**src/rtl/iter_mul_unit.sv**
```systemverilog
// Iterative unsigned WIDTHxWIDTH shift-add multiplier with a fixed-latency
// single-cycle register-file write strobe at completion.
module iter_mul_unit #(
  parameter int WIDTH = 32
) (
  input  logic             clk,
  input  logic             rst,
  input  logic             start,
  input  logic             op_hi,
  input  logic [WIDTH-1:0] a,
  input  logic [WIDTH-1:0] b,
  input  logic [4:0]       rd_in,
  output logic             ready,
  output logic             busy,
  output logic             done,
  output logic             wr_en,
  output logic [4:0]       rd_out,
  output logic [WIDTH-1:0] result
);

  localparam int CNT_W = $clog2(WIDTH);
  localparam logic [CNT_W-1:0] LAST_CNT = CNT_W'(WIDTH - 1);

  typedef enum logic [1:0] {
    S_IDLE,
    S_RUN,
    S_DONE
  } state_e;

  state_e             state_q;
  logic [2*WIDTH-1:0] acc_q;
  logic [2*WIDTH-1:0] acc_d;
  logic [2*WIDTH-1:0] mcand_q;
  logic [WIDTH-1:0]   mplier_q;
  logic [CNT_W-1:0]   cnt_q;
  logic               op_hi_q;
  logic [4:0]         rd_q;
  logic [WIDTH-1:0]   result_q;

  // Accumulator value after the current RUN step; also feeds the final half select.
  assign acc_d = mplier_q[0] ? (acc_q + mcand_q) : acc_q;

  // NOTE: sequential state uses non-blocking assignments only, so every
  // register samples the pre-edge values regardless of statement order.
  always_ff @(posedge clk) begin
    if (rst) begin
      state_q  <= S_IDLE;
      acc_q    <= '0;
      mcand_q  <= '0;
      mplier_q <= '0;
      cnt_q    <= '0;
      op_hi_q  <= 1'b0;
      rd_q     <= '0;
      result_q <= '0;
    end else begin
      case (state_q)
        S_IDLE: begin
          if (start) begin
            mcand_q  <= {{WIDTH{1'b0}}, a};
            mplier_q <= b;
            acc_q    <= '0;
            cnt_q    <= '0;
            op_hi_q  <= op_hi;
            rd_q     <= rd_in;
            state_q  <= S_RUN;
          end
        end
        S_RUN: begin
          acc_q    <= acc_d;
          mcand_q  <= mcand_q << 1;
          mplier_q <= mplier_q >> 1;
          cnt_q    <= cnt_q + CNT_W'(1);
          // The last step's sum is final, so capture the selected half here
          // and hold it steady through DONE and the following IDLE.
          if (cnt_q == LAST_CNT) begin
            result_q <= op_hi_q ? acc_d[2*WIDTH-1:WIDTH] : acc_d[WIDTH-1:0];
            state_q  <= S_DONE;
          end
        end
        S_DONE:  state_q <= S_IDLE;
        default: state_q <= S_IDLE;
      endcase
    end
  end

  assign ready  = (state_q == S_IDLE);
  assign busy   = (state_q == S_RUN);
  assign done   = (state_q == S_DONE);
  assign wr_en  = (state_q == S_DONE) && (rd_q != 5'd0);
  assign rd_out = rd_q;
  assign result = result_q;

endmodule

```
**config.mk**
```make
export PLATFORM = asap7
export DESIGN_NAME = iter_mul_unit
export DESIGN_NICKNAME = d
export VERILOG_FILES = /design/src/rtl/iter_mul_unit.sv
export SDC_FILE = /design/constraint.sdc
export NUM_CORES = 1
export LEC_CHECK = 0
export ABC_AREA = 0
export BUFFER_PORTS_ARGS = -buffer_cell BUFx2_ASAP7_75t_R
export CAP_MARGIN = 20
export CORE_UTILIZATION = 63
export CORNER = TC
export DETAILED_ROUTE_END_ITERATION = 10
export PLACE_DENSITY_LB_ADDON = 0.08
export SLEW_MARGIN = 20
export SYNTH_ARGS = -nofsm -noshare
export SYNTH_HDL_FRONTEND = slang
export SYNTH_SLANG_ARGS = --single-unit
```
**constraint.sdc**
```tcl
# times in ps, capacitances in fF
create_clock -name clk -period 560 [get_ports clk]
set_clock_uncertainty 10 [all_clocks]
set_input_delay 56 -clock clk [delete_from_list [all_inputs] [get_ports clk]]
set_output_delay 56 -clock clk [all_outputs]
set_load 1 [all_outputs]
```
# [After elaboration in Yosys (flattened, before gate mapping)]
# Cells that the tools add are included.
[classes] eq_ne=5 mux=13 n_reduce_logical=8 add_sub_neg=2
[op_table] operator="$pmux W64 S2" count=2
[op_table] operator="$mux W64" count=3
[op_table] operator="$add A64 B64 Y64" count=1
[op_table] operator="$mux W32" count=2
[op_table] operator="$pmux W32 S2" count=1
[op_table] operator="$pmux W5 S2" count=1
[op_table] operator="$reduce_and A2 Y1" count=4
[op_table] operator="$add A5 B1 Y5 const B" count=1
[op_table] operator="$eq A5 B5 Y1 const B" count=1
[op_table] operator="$mux W5" count=1
[op_table] operator="$reduce_bool A5 Y1" count=1
[op_table] operator="$mux W2" count=2
[op_table] operator="$pmux W2 S2" count=1
[op_table] operator="$eq A2 B1 Y1 const B" count=1
[op_table] operator="$eq A2 B2 Y1 const B" count=1
[op_table] operator="$logic_not A2 Y1" count=1
[op_table] operator="$ne A2 B1 Y1 const B" count=1
[op_table] operator="$ne A2 B2 Y1 const B" count=1
[op_table] operator="$reduce_bool A2 Y1" count=1
[op_table] operator="$logic_and A1 B1 Y1" count=1
[word_totals] ff_bits=205 wordCells=36 out_inout_bits=41

# [Logic depth before layout (Yosys ltp)]
# Gate-level depths: netlist of run 1.
[logic_depth] ltp_word=3 ltp_mapped=12

# [Worst setup path after synthesis of run 1]
# OpenSTA, ideal clock, no wires.
[synth_path] path_type="register to register" start="reg acc_q[0]" end="reg result_q[16] (netlist: result[16])" t_required_ps=529.5 stages_incl_launch_ff=13 n_path_buf=0 path_slack_ps=93.9 t_arrival_ps=435.7 cell_sequence="DFFHQNx1 -> NOR2x1 -> FAx1 -> MAJx2 -> MAJx2 -> OA21x2 -> OA221x2 -> OA21x2 -> OR3x1 -> OA211x2 -> XOR2x2 -> AO21x1 -> AND4x2"
[synth_between] elab_chain_cells=3
[synth_lines] element="from (decl)" line_no="31" rtl="logic [2*WIDTH-1:0] acc_q;"
[synth_lines] element="from (signal assigned)" line_no="48" rtl="acc_q <= '0;"
[synth_lines] element="from (signal assigned)" line_no="61" rtl="acc_q <= '0;"
[synth_lines] element="from (signal assigned)" line_no="69" rtl="acc_q <= acc_d;"
[synth_lines] element="$add A64 B64 Y64" line_no="41" rtl="assign acc_d = mplier_q[0] ? (acc_q + mcand_q) : acc_q;"
[synth_lines] element="$mux W64" line_no="41"
[synth_lines] element="$mux W32" line_no="76" rtl="result_q <= op_hi_q ? acc_d[2*WIDTH-1:WIDTH] : acc_d[WIDTH-1:0];"
[synth_lines] element="to (signal assigned)" line_no="76"
[synth_lines] element="to (decl)" line_no="38" rtl="logic [WIDTH-1:0] result_q;"
# No other way between the ends.
# A chain may end at the register's enable or synchronous reset.

# [Worst setup path after layout of run 1]
# Ends and elaborated chain as after synthesis.

==> results.yml, run 1 <==
power_and_ir_drop:
  p_sw_mw: 0.3120
  combPwrFrac_pct: 18.4
  pwr-share-clk_pct: 38.3
  internal-power_mw: 0.7916
  seq_power_share_pct: 43.3
  power_density_mw_per_mm2: 3963
  peakVddDrop_mv: 2.345
  swShare_pct: 28.26
  power_leakage_nw: 266.8
synthesis:
  synth_flop_cell: "DFFHQNx1"
  synth_cell_types: 46
  syn_area_sq_um: 258.3
  syn_avg_cell_area_sq_um: 0.1244
  synthArstFlopShare_pct: 0
  synthCells: 2076
  yosysSeqAreaShare_pct: 23.15
  synth_seq_cells: 205
  yosys_warnings: 1
  syn_nets: 2150
die:
  coreArea_sq_um: 403.5
  io_pins: 114
  dieHeight_um: 22.25
  rows: 74
  die_w_um: 22.25
  start_util_pct: 64.00
  dieArea_sq_um: 494.9
drt:
  detail-route-antenna-nets: 0
  num_vias: 20993
  drt-initial-drc-count: 500
  wl_per_cell_um: 2.885
  viasPerCell: 8.858
  wirelength_mm: 6.837
  drcViolationCount: 0
  drt-pass1-iter-count: 4
sta:
  fin_setup_tns_ps: 0
  fin_ws_ps: 59.40
  finalCritPeriodShare_pct: 89.39
  whs_ps: 4.435
  max_slew.worst_pin.slew_ps: 244.8
  fmax_mhz: 1998
  slew_headroom_pct: 23.50
  rsz0062_at_grt: "false"
  maxSlewViolCount: 0
  setup_viol: 0
  final_hold_viol_count: 0
  period_needed_ps: 500.6
cells_and_area:
  drive_above_1_share_pct: 44.10
  final_cell_mix: "BUFx2, DFFHQNx1, AND2x2"
  n_antenna_cell: 0
  final_cells: 2370
  fin_util_pct: 69.03
  seqCellArea_sq_um: 59.81
  layout_commonest_cell: "BUFx2"
  multi_input_area_sq_um: 178.5
  area_delta_synth_final_pct: 7.853
  fill_cells: 1984
  fin_nets: 2275
global_routing:
  grt_max_degree: 124
  overflow: 0
  first_global_vias: 18316
  grt_pass1_wl_mm: 10.07
  grtUsageTotal_pct: 15.79
cts:
  cts_sinks: 205
  postCtsSetupRepairBufs: 0
  clkSlewWorstSetupHoldPaths_ps: 17
  insertion_delay_ps: 108
  ctsRootBufferMaster: "BUFx4"
  post_cts_resized: 0
  htreeDepth: 1
  cts_max_path_buffers: 3
  cts_tree: "built"
  cts_buffers: 27
place:
  routabilityCongestion: 0.6446
  dp_slack_ps: 68.12
  io_buffers: 113
  place_hpwl_mm: 4.856
  dp_cells: 2176
setup_path:
  criticalPathCategory: "flop to flop"
  slowest_delay_ps: 68
  endpoint_kind: "flop"
  critPathRequiredTime_ps: 638
  crit_chain: "NOR2x1, FAx1, MAJx2, MAJx2, OA21x2, OA221x2, OA21x2, OR3x1, OA211x2, XOR2x2, AO21x1, AND4x2"
  cp_data_arrival_time_ps: 578
  worst-path-max-fanout: 6
  crit_slowest_cell: "DFFHQNx1"
  cp-start-kind: "flop"
job:
  cap_violations: 0
hold_path:
  hold_path_class: "input port to flop"
status:
  status: "completed"
## Yosys cell counts, drive strengths merged (66+ instances only)
cell type    n  area [sq um]
OR2         70         6.153
AND4        66         6.780
NAND2      155         13.56
AOI211      81         14.17
BUF        185         14.13
AND2       182         15.92
OA211      106         12.36
XOR2        77         12.35
OA21        74         7.552
OR3         75         6.561
AO21       111         9.725
DFFHQN     205         59.78
INV        134         5.861
## layer usage
metal | global-route usage, % | wire length [um] | share of wire [%]
M6 | 0 | 1 | 0.015
M3 | 32.30 | 3311 | 48
M2 | 36.22 | 2354 | 34
M7 | 0 | 2 | 0.029
M5 | 3.666 | 246 | 3.6
M4 | 4.438 | 920 | 13
## kinds of logic after synthesis
family	after synthesis	share of synthesized area [%]
simple gates	720	25.75
compound gates	666	33.35
buf+inv	319	7.740
flops	205	23.15
xor+xnor	136	8.462
fa+ha+maj	30	1.552
## cell type report
class,count,area share [%]
Multi-Input combinational cell,1552,64.08
Sequential cell,205,21.47
Timing Repair Buffer,281,8.055
Clock buffer,48,2.654
Inverter,134,2.120
Tap cell,148,1.549
Clock inverter,2,0.06804
## registers in the layout (all words and copies together) (netlist names)
signal    cells
op_hi_q       1
mcand_q      64
acc_q        64
mplier_q     32
result       32
state_q       2
rd_out        5
cnt_q         5
## worst paths after layout
| kind | slack [ps] | start | cells after the start | to |
|---|---|---|---|---|
| hold / removal | 4 | a[7] | 5 | mcand_q[7] |
| setup / recovery | 59 | acc_q[0] | 12 | result[16] |
| hold reg to reg | 47 | mplier_q[9] | 1 | mplier_q[9] |
| setup reg to reg | 59 | acc_q[0] | 12 | result[16] |
## power by group through the flow
stage	combinational [mW]	sequential, mW	clock (mW)
5_1_grt	0.210	0.479	0.438
2_1_floorplan	0.169	0.479	0
3_5_place_dp	0.180	0.492	0
3_3_place_gp	0.178	0.492	0
6_report	0.203	0.478	0.422
4_1_cts	0.195	0.478	0.423
## stage by stage
stage          area (sq um)  power, mW
2_1_floorplan         258.3     0.6479
3_3_place_gp          259.2     0.6703
3_5_place_dp          259.2     0.6718
4_1_cts               276.0      1.096
5_1_grt               278.6      1.127
6_report              278.6      1.104
## critical path, delay by kind of cell (launching register included)
kind                     cells  cell delay (ps)
AND/OR/NAND/NOR              3               88
AO/OA/AOI/OAI                5              174
flip-flops                   1               68
XOR/XNOR                     1               38
adder cells (fa/ha/maj)      3               97
## what timing repair did
action	4_1_cts	5_1_grt
hold buffers	126	13
endpoints found under the setup margin	0	0
hold endpoints to repair	71	18
(Power assumes the default switching activity.)
==> run 2: changes to the inputs <==
- ABC_CLOCK_PERIOD_IN_PS: unset -> 572
- HOLD_SLACK_MARGIN: unset -> 6.0
- clock period: 560 -> 572 ps (I/O delays scaled with it)
==> results.yml, run 2 (same netlist as run 1, synthesis figures left out) <==
sta:
  whs_ps: 18.86
  finalCritPeriodShare_pct: 86.49
  setup_viol: 0
  fin_setup_tns_ps: 0
  period_needed_ps: 494.7
  fmax_mhz: 2021
  maxSlewViolCount: 0
  max_slew.worst_pin.slew_ps: 239.4
  rsz0062_at_grt: "false"
  final_hold_viol_count: 0
  slew_headroom_pct: 25.18
setup_path:
  endpoint_kind: "flop"
  worst-path-max-fanout: 6
  crit_slowest_cell: "DFFHQNx1"
  reg2reg_from: "mcand_q[1]"
  criticalPathCategory: "flop to flop"
  cp-start-kind: "flop"
  crit_start: "mcand_q[1]"
  crit_chain: "INVx1, FAx1, MAJx2, MAJx2, OA21x2, OA221x2, OA21x2, OR3x1, OA211x2, XOR2x2, AO21x1, AND4x2"
  critPathRequiredTime_ps: 654
  cp_data_arrival_time_ps: 576
  slowest_delay_ps: 66
cts:
  cts_max_path_buffers: 3
  clkSlewWorstSetupHoldPaths_ps: 16
  cts_buffers: 27
  cts_sinks: 205
  htreeDepth: 1
  post_cts_resized: 0
  cts_tree: "built"
  ctsRootBufferMaster: "BUFx4"
  insertion_delay_ps: 108
cells_and_area:
  final_cell_mix: "BUFx2, DFFHQNx1, AND2x2"
  largestRegisters: "acc_q x64, mcand_q x64"
  area_delta_synth_final_pct: 7.717
  finalInstanceArea_sq_um: 278.2
  fill_cells: 2114
  n_antenna_cell: 0
  drive_above_1_share_pct: 44.35
  fin_nets: 2285
  layout_commonest_cell: "BUFx2"
die:
  dieArea_sq_um: 494.9
  coreArea_sq_um: 403.5
  die_w_um: 22.25
  start_util_pct: 64.00
  rows: 74
  dieHeight_um: 22.25
  io_pins: 114
power_and_ir_drop:
  power_density_mw_per_mm2: 3834
  peakVddDrop_mv: 1.821
  power_leakage_nw: 265.4
drt:
  drt-pass1-iter-count: 4
  detail-route-antenna-nets: 0
  drt-initial-drc-count: 538
  wl_per_cell_um: 2.845
  drcViolationCount: 0
  wirelength_mm: 6.770
  viasPerCell: 8.818
  num_vias: 20986
place:
  io_buffers: 113
  place_hpwl_mm: 4.912
  routabilityCongestion: 0.6731
  place_area_sq_um: 259.5
global_routing:
  grt_max_degree: 126
  overflow: 0
  first_global_vias: 18667
  grt_pass1_wl_mm: 10.14
  grtUsageTotal_pct: 15.81
hold_path:
  min-delay-start: "b[31]"
  hold_path_class: "input port to flop"
job:
  cap_violations: 0
status:
  status: "completed"
==> run 2: stage by stage <==
stage | utilization, % | std cells | setup WS, ps | power [mW]
2_1_floorplan | - | 2076 | 105.9 | 0.6343
3_3_place_gp | 64.30 | 2178 | 82.04 | 0.6568
4_1_cts | 68.84 | 2379 | 79.91 | 1.063
6_report | 68.94 | 2380 | 77.26 | 1.067
5_1_grt | 68.94 | 2380 | 63.04 | 1.090
3_5_place_dp | 64.30 | 2178 | 76.65 | 0.6584
==> run 2: path summary, 6_finish.rpt <==
check	end	slack [ps]	depth (start not counted)
setup / recovery	result[16]	77	12
hold / removal	mplier_q[31]	19	5
setup reg to reg	result[16]	77	12
hold reg to reg	mplier_q[2]	48	1
==> run 2: critical path: cells and delay by family, from the launching register on <==
| family | cells | cell delay (ps) |
|---|---|---|
| flops | 1 | 66 |
| fa+ha+maj | 3 | 98 |
| buf+inv | 1 | 24 |
| xor+xnor | 1 | 41 |
| compound gates | 5 | 176 |
| simple gates | 2 | 64 |
==> run 2: final cells by class <==
class                   count  area (sq um)  area share [%]
inverters                 134         5.905           2.123
well taps                 148         4.316           1.551
flip-flops and latches    205         59.81           21.50
repair buffers            291         22.38           8.045
clock inverters             1        0.1166         0.04193
clock buffers              49         7.173           2.578
multi-input cells        1552         178.5           64.16
==> run 2: report_power, final <==
part           total, mW  switching, mW  leakage [nW]  internal, mW
Combinational      0.196          0.108           210        0.0875
Clock              0.400          0.168          9.58         0.232
Sequential         0.471         0.0253          45.5         0.445
==> run 2: repair_timing <==
item	4_1_cts	5_1_grt
setup buffers	0	0
endpoints found under the setup margin	0	0
hold endpoints to repair	80	0
hold buffers	151	0
==> run 2: layer usage <==
metal	routed length, um	part of all wire [%]	up-vias	track usage (%)
M7	0	0	-	0
M6	2	0.030	0	0
M5	207	3.1	3	2.919
M4	888	13	189	4.198
M3	3301	49	1613	32.59
M2	2370	35	11461	36.83
M1	-	-	7720	-
==> run 3: changes to the inputs <==
- PLACE_DENSITY: unset -> 0.81
- PLACE_DENSITY_LB_ADDON: 0.08 -> unset
==> results.yml, run 3 (same netlist as run 1, synthesis figures left out) <==
drt:
  num_vias: 21452
  drt-pass1-iter-count: 5
  m3_length_mm: 3.447
  wl_m4_mm: 1.009
  wl_m2_mm: 2.194
  drt-initial-drc-count: 609
  wl_per_cell_um: 2.931
  detail-route-antenna-nets: 0
  wirelength_mm: 6.999
  drcViolationCount: 0
  viasPerCell: 8.983
die:
  start_util_pct: 64.00
  coreArea_sq_um: 403.5
  io_pins: 114
  dieArea_sq_um: 494.9
  dieHeight_um: 22.25
  die_w_um: 22.25
  rows: 74
sta:
  period_needed_ps: 497.5
  fin_setup_tns_ps: 0
  fmax_mhz: 2010
  final_hold_viol_count: 0
  rsz0062_at_grt: "false"
  maxSlewViolCount: 0
  finalCritPeriodShare_pct: 86.98
  setup_viol: 0
  slew_headroom_pct: 5.138
  max_slew.worst_pin.slew_ps: 303.6
cts:
  cts_tree: "built"
  cts_max_path_buffers: 3
  post_cts_resized: 0
  clkSlewWorstSetupHoldPaths_ps: 16
  insertion_delay_ps: 106
  cts_sinks: 205
  ctsRootBufferMaster: "BUFx4"
  htreeDepth: 1
  cts_buffers: 27
job:
  cap_violations: 0
power_and_ir_drop:
  power_leakage_nw: 265.6
  peakVddDrop_mv: 2.159
  power_density_mw_per_mm2: 3748
setup_path:
  cp_top_family: "compound AO/OA/AOI/OAI gates"
  slowest_delay_ps: 65
  critPathRequiredTime_ps: 654
  cp-start-kind: "flop"
  worst-path-max-fanout: 6
  cp_data_arrival_time_ps: 579
  crit_buf_inv: 1
  criticalPathCategory: "flop to flop"
  crit_chain: "INVx1, FAx1, MAJx2, MAJx2, OA21x2, OA221x2, OA21x2, OR3x1, OA211x2, XOR2x2, AO21x1, AND4x2"
  endpoint_kind: "flop"
  crit_slowest_cell: "DFFHQNx1"
global_routing:
  use_m3_pct: 33.71
  overflow: 0
  grt_use_m4_pct: 4.950
  grt_max_degree: 126
  first_global_vias: 18994
  use_m2_pct: 35.80
  grt_pass1_wl_mm: 10.48
  grtUsageTotal_pct: 16.37
  busiest_layer: "M2"
place:
  place_hpwl_mm: 4.941
  dp_cells: 2178
  io_buffers: 113
  place_area_sq_um: 259.6
  routabilityCongestion: 0.6615
cells_and_area:
  drive_above_1_share_pct: 44.55
  n_antenna_cell: 0
  largestRegisters: "acc_q x64, mcand_q x64"
  final_cell_mix: "BUFx2, DFFHQNx1, AND2x2"
  fill_cells: 1932
  area_delta_synth_final_pct: 7.785
  fin_nets: 2293
  layout_commonest_cell: "BUFx2"
  finalInstanceArea_sq_um: 278.4
  final_cells: 2388
status:
  status: "completed"
hold_path:
  hold_path_class: "input port to flop"
-- run 3: path summary, 6_finish.rpt --
kind,start,to,slack [ps],cells after the start
setup / recovery,mcand_q[1],result[16],74,12
setup reg to reg,mcand_q[1],result[16],74,12
hold / removal,rst,result[31],15,3
hold reg to reg,mplier_q[14],mplier_q[14],48,1
-- run 3: metrics by stage --
| step | util, % | worst slack [ps] | hold slack [ps] | total power [mW] |
|---|---|---|---|---|
| detailed placement | 64.34 | 79.91 | 47.04 | 0.6580 |
| floorplan | - | 105.9 | 45.42 | 0.6343 |
| CTS | 68.88 | 79.39 | 7.469 | 1.036 |
| global route | 68.99 | 65.74 | 11.32 | 1.065 |
| finish | 68.99 | 74.45 | 14.59 | 1.043 |
| global placement | 64.34 | 83.68 | 46.96 | 0.6557 |
-- run 3: repair_timing --
item | 4_1_cts | 5_1_grt
hold buffers | 159 | 0
hold endpoints to repair | 76 | 0
setup buffers | 0 | 0
-- run 3: area by class of cell --
type / count / area, sq um / area share, %
Clock buffer: 49 / 6.590 / 2.367
Clock inverter: 1 / 0.1166 / 0.04190
Inverter: 134 / 5.905 / 2.121
Multi-Input combinational cell: 1552 / 178.5 / 64.12
Sequential cell: 205 / 59.81 / 21.48
Tap cell: 148 / 4.316 / 1.550
Timing Repair Buffer: 299 / 23.14 / 8.312
-- run 3: per-layer routing --
metal  vias up  part of all wire, %
M1        7737                    -
M2       11575                   31
M3        1895                   49
M4         241                   14
M5           4                  4.8
M6           0                 0.11
M7           -                    0
-- run 3: where the power goes --
| group | switching (mW) | internal [mW] | total [mW] | leakage, nW |
|---|---|---|---|---|
| clock | 0.166 | 0.207 | 0.373 | 8.56 |
| combinational | 0.111 | 0.0891 | 0.200 | 212 |
| sequential | 0.0248 | 0.446 | 0.470 | 45.5 |
-- run 3: worst min-delay path: stages --
cell and delay, ps:
BUFx2 13, BUFx3 41, AOI211x1 20
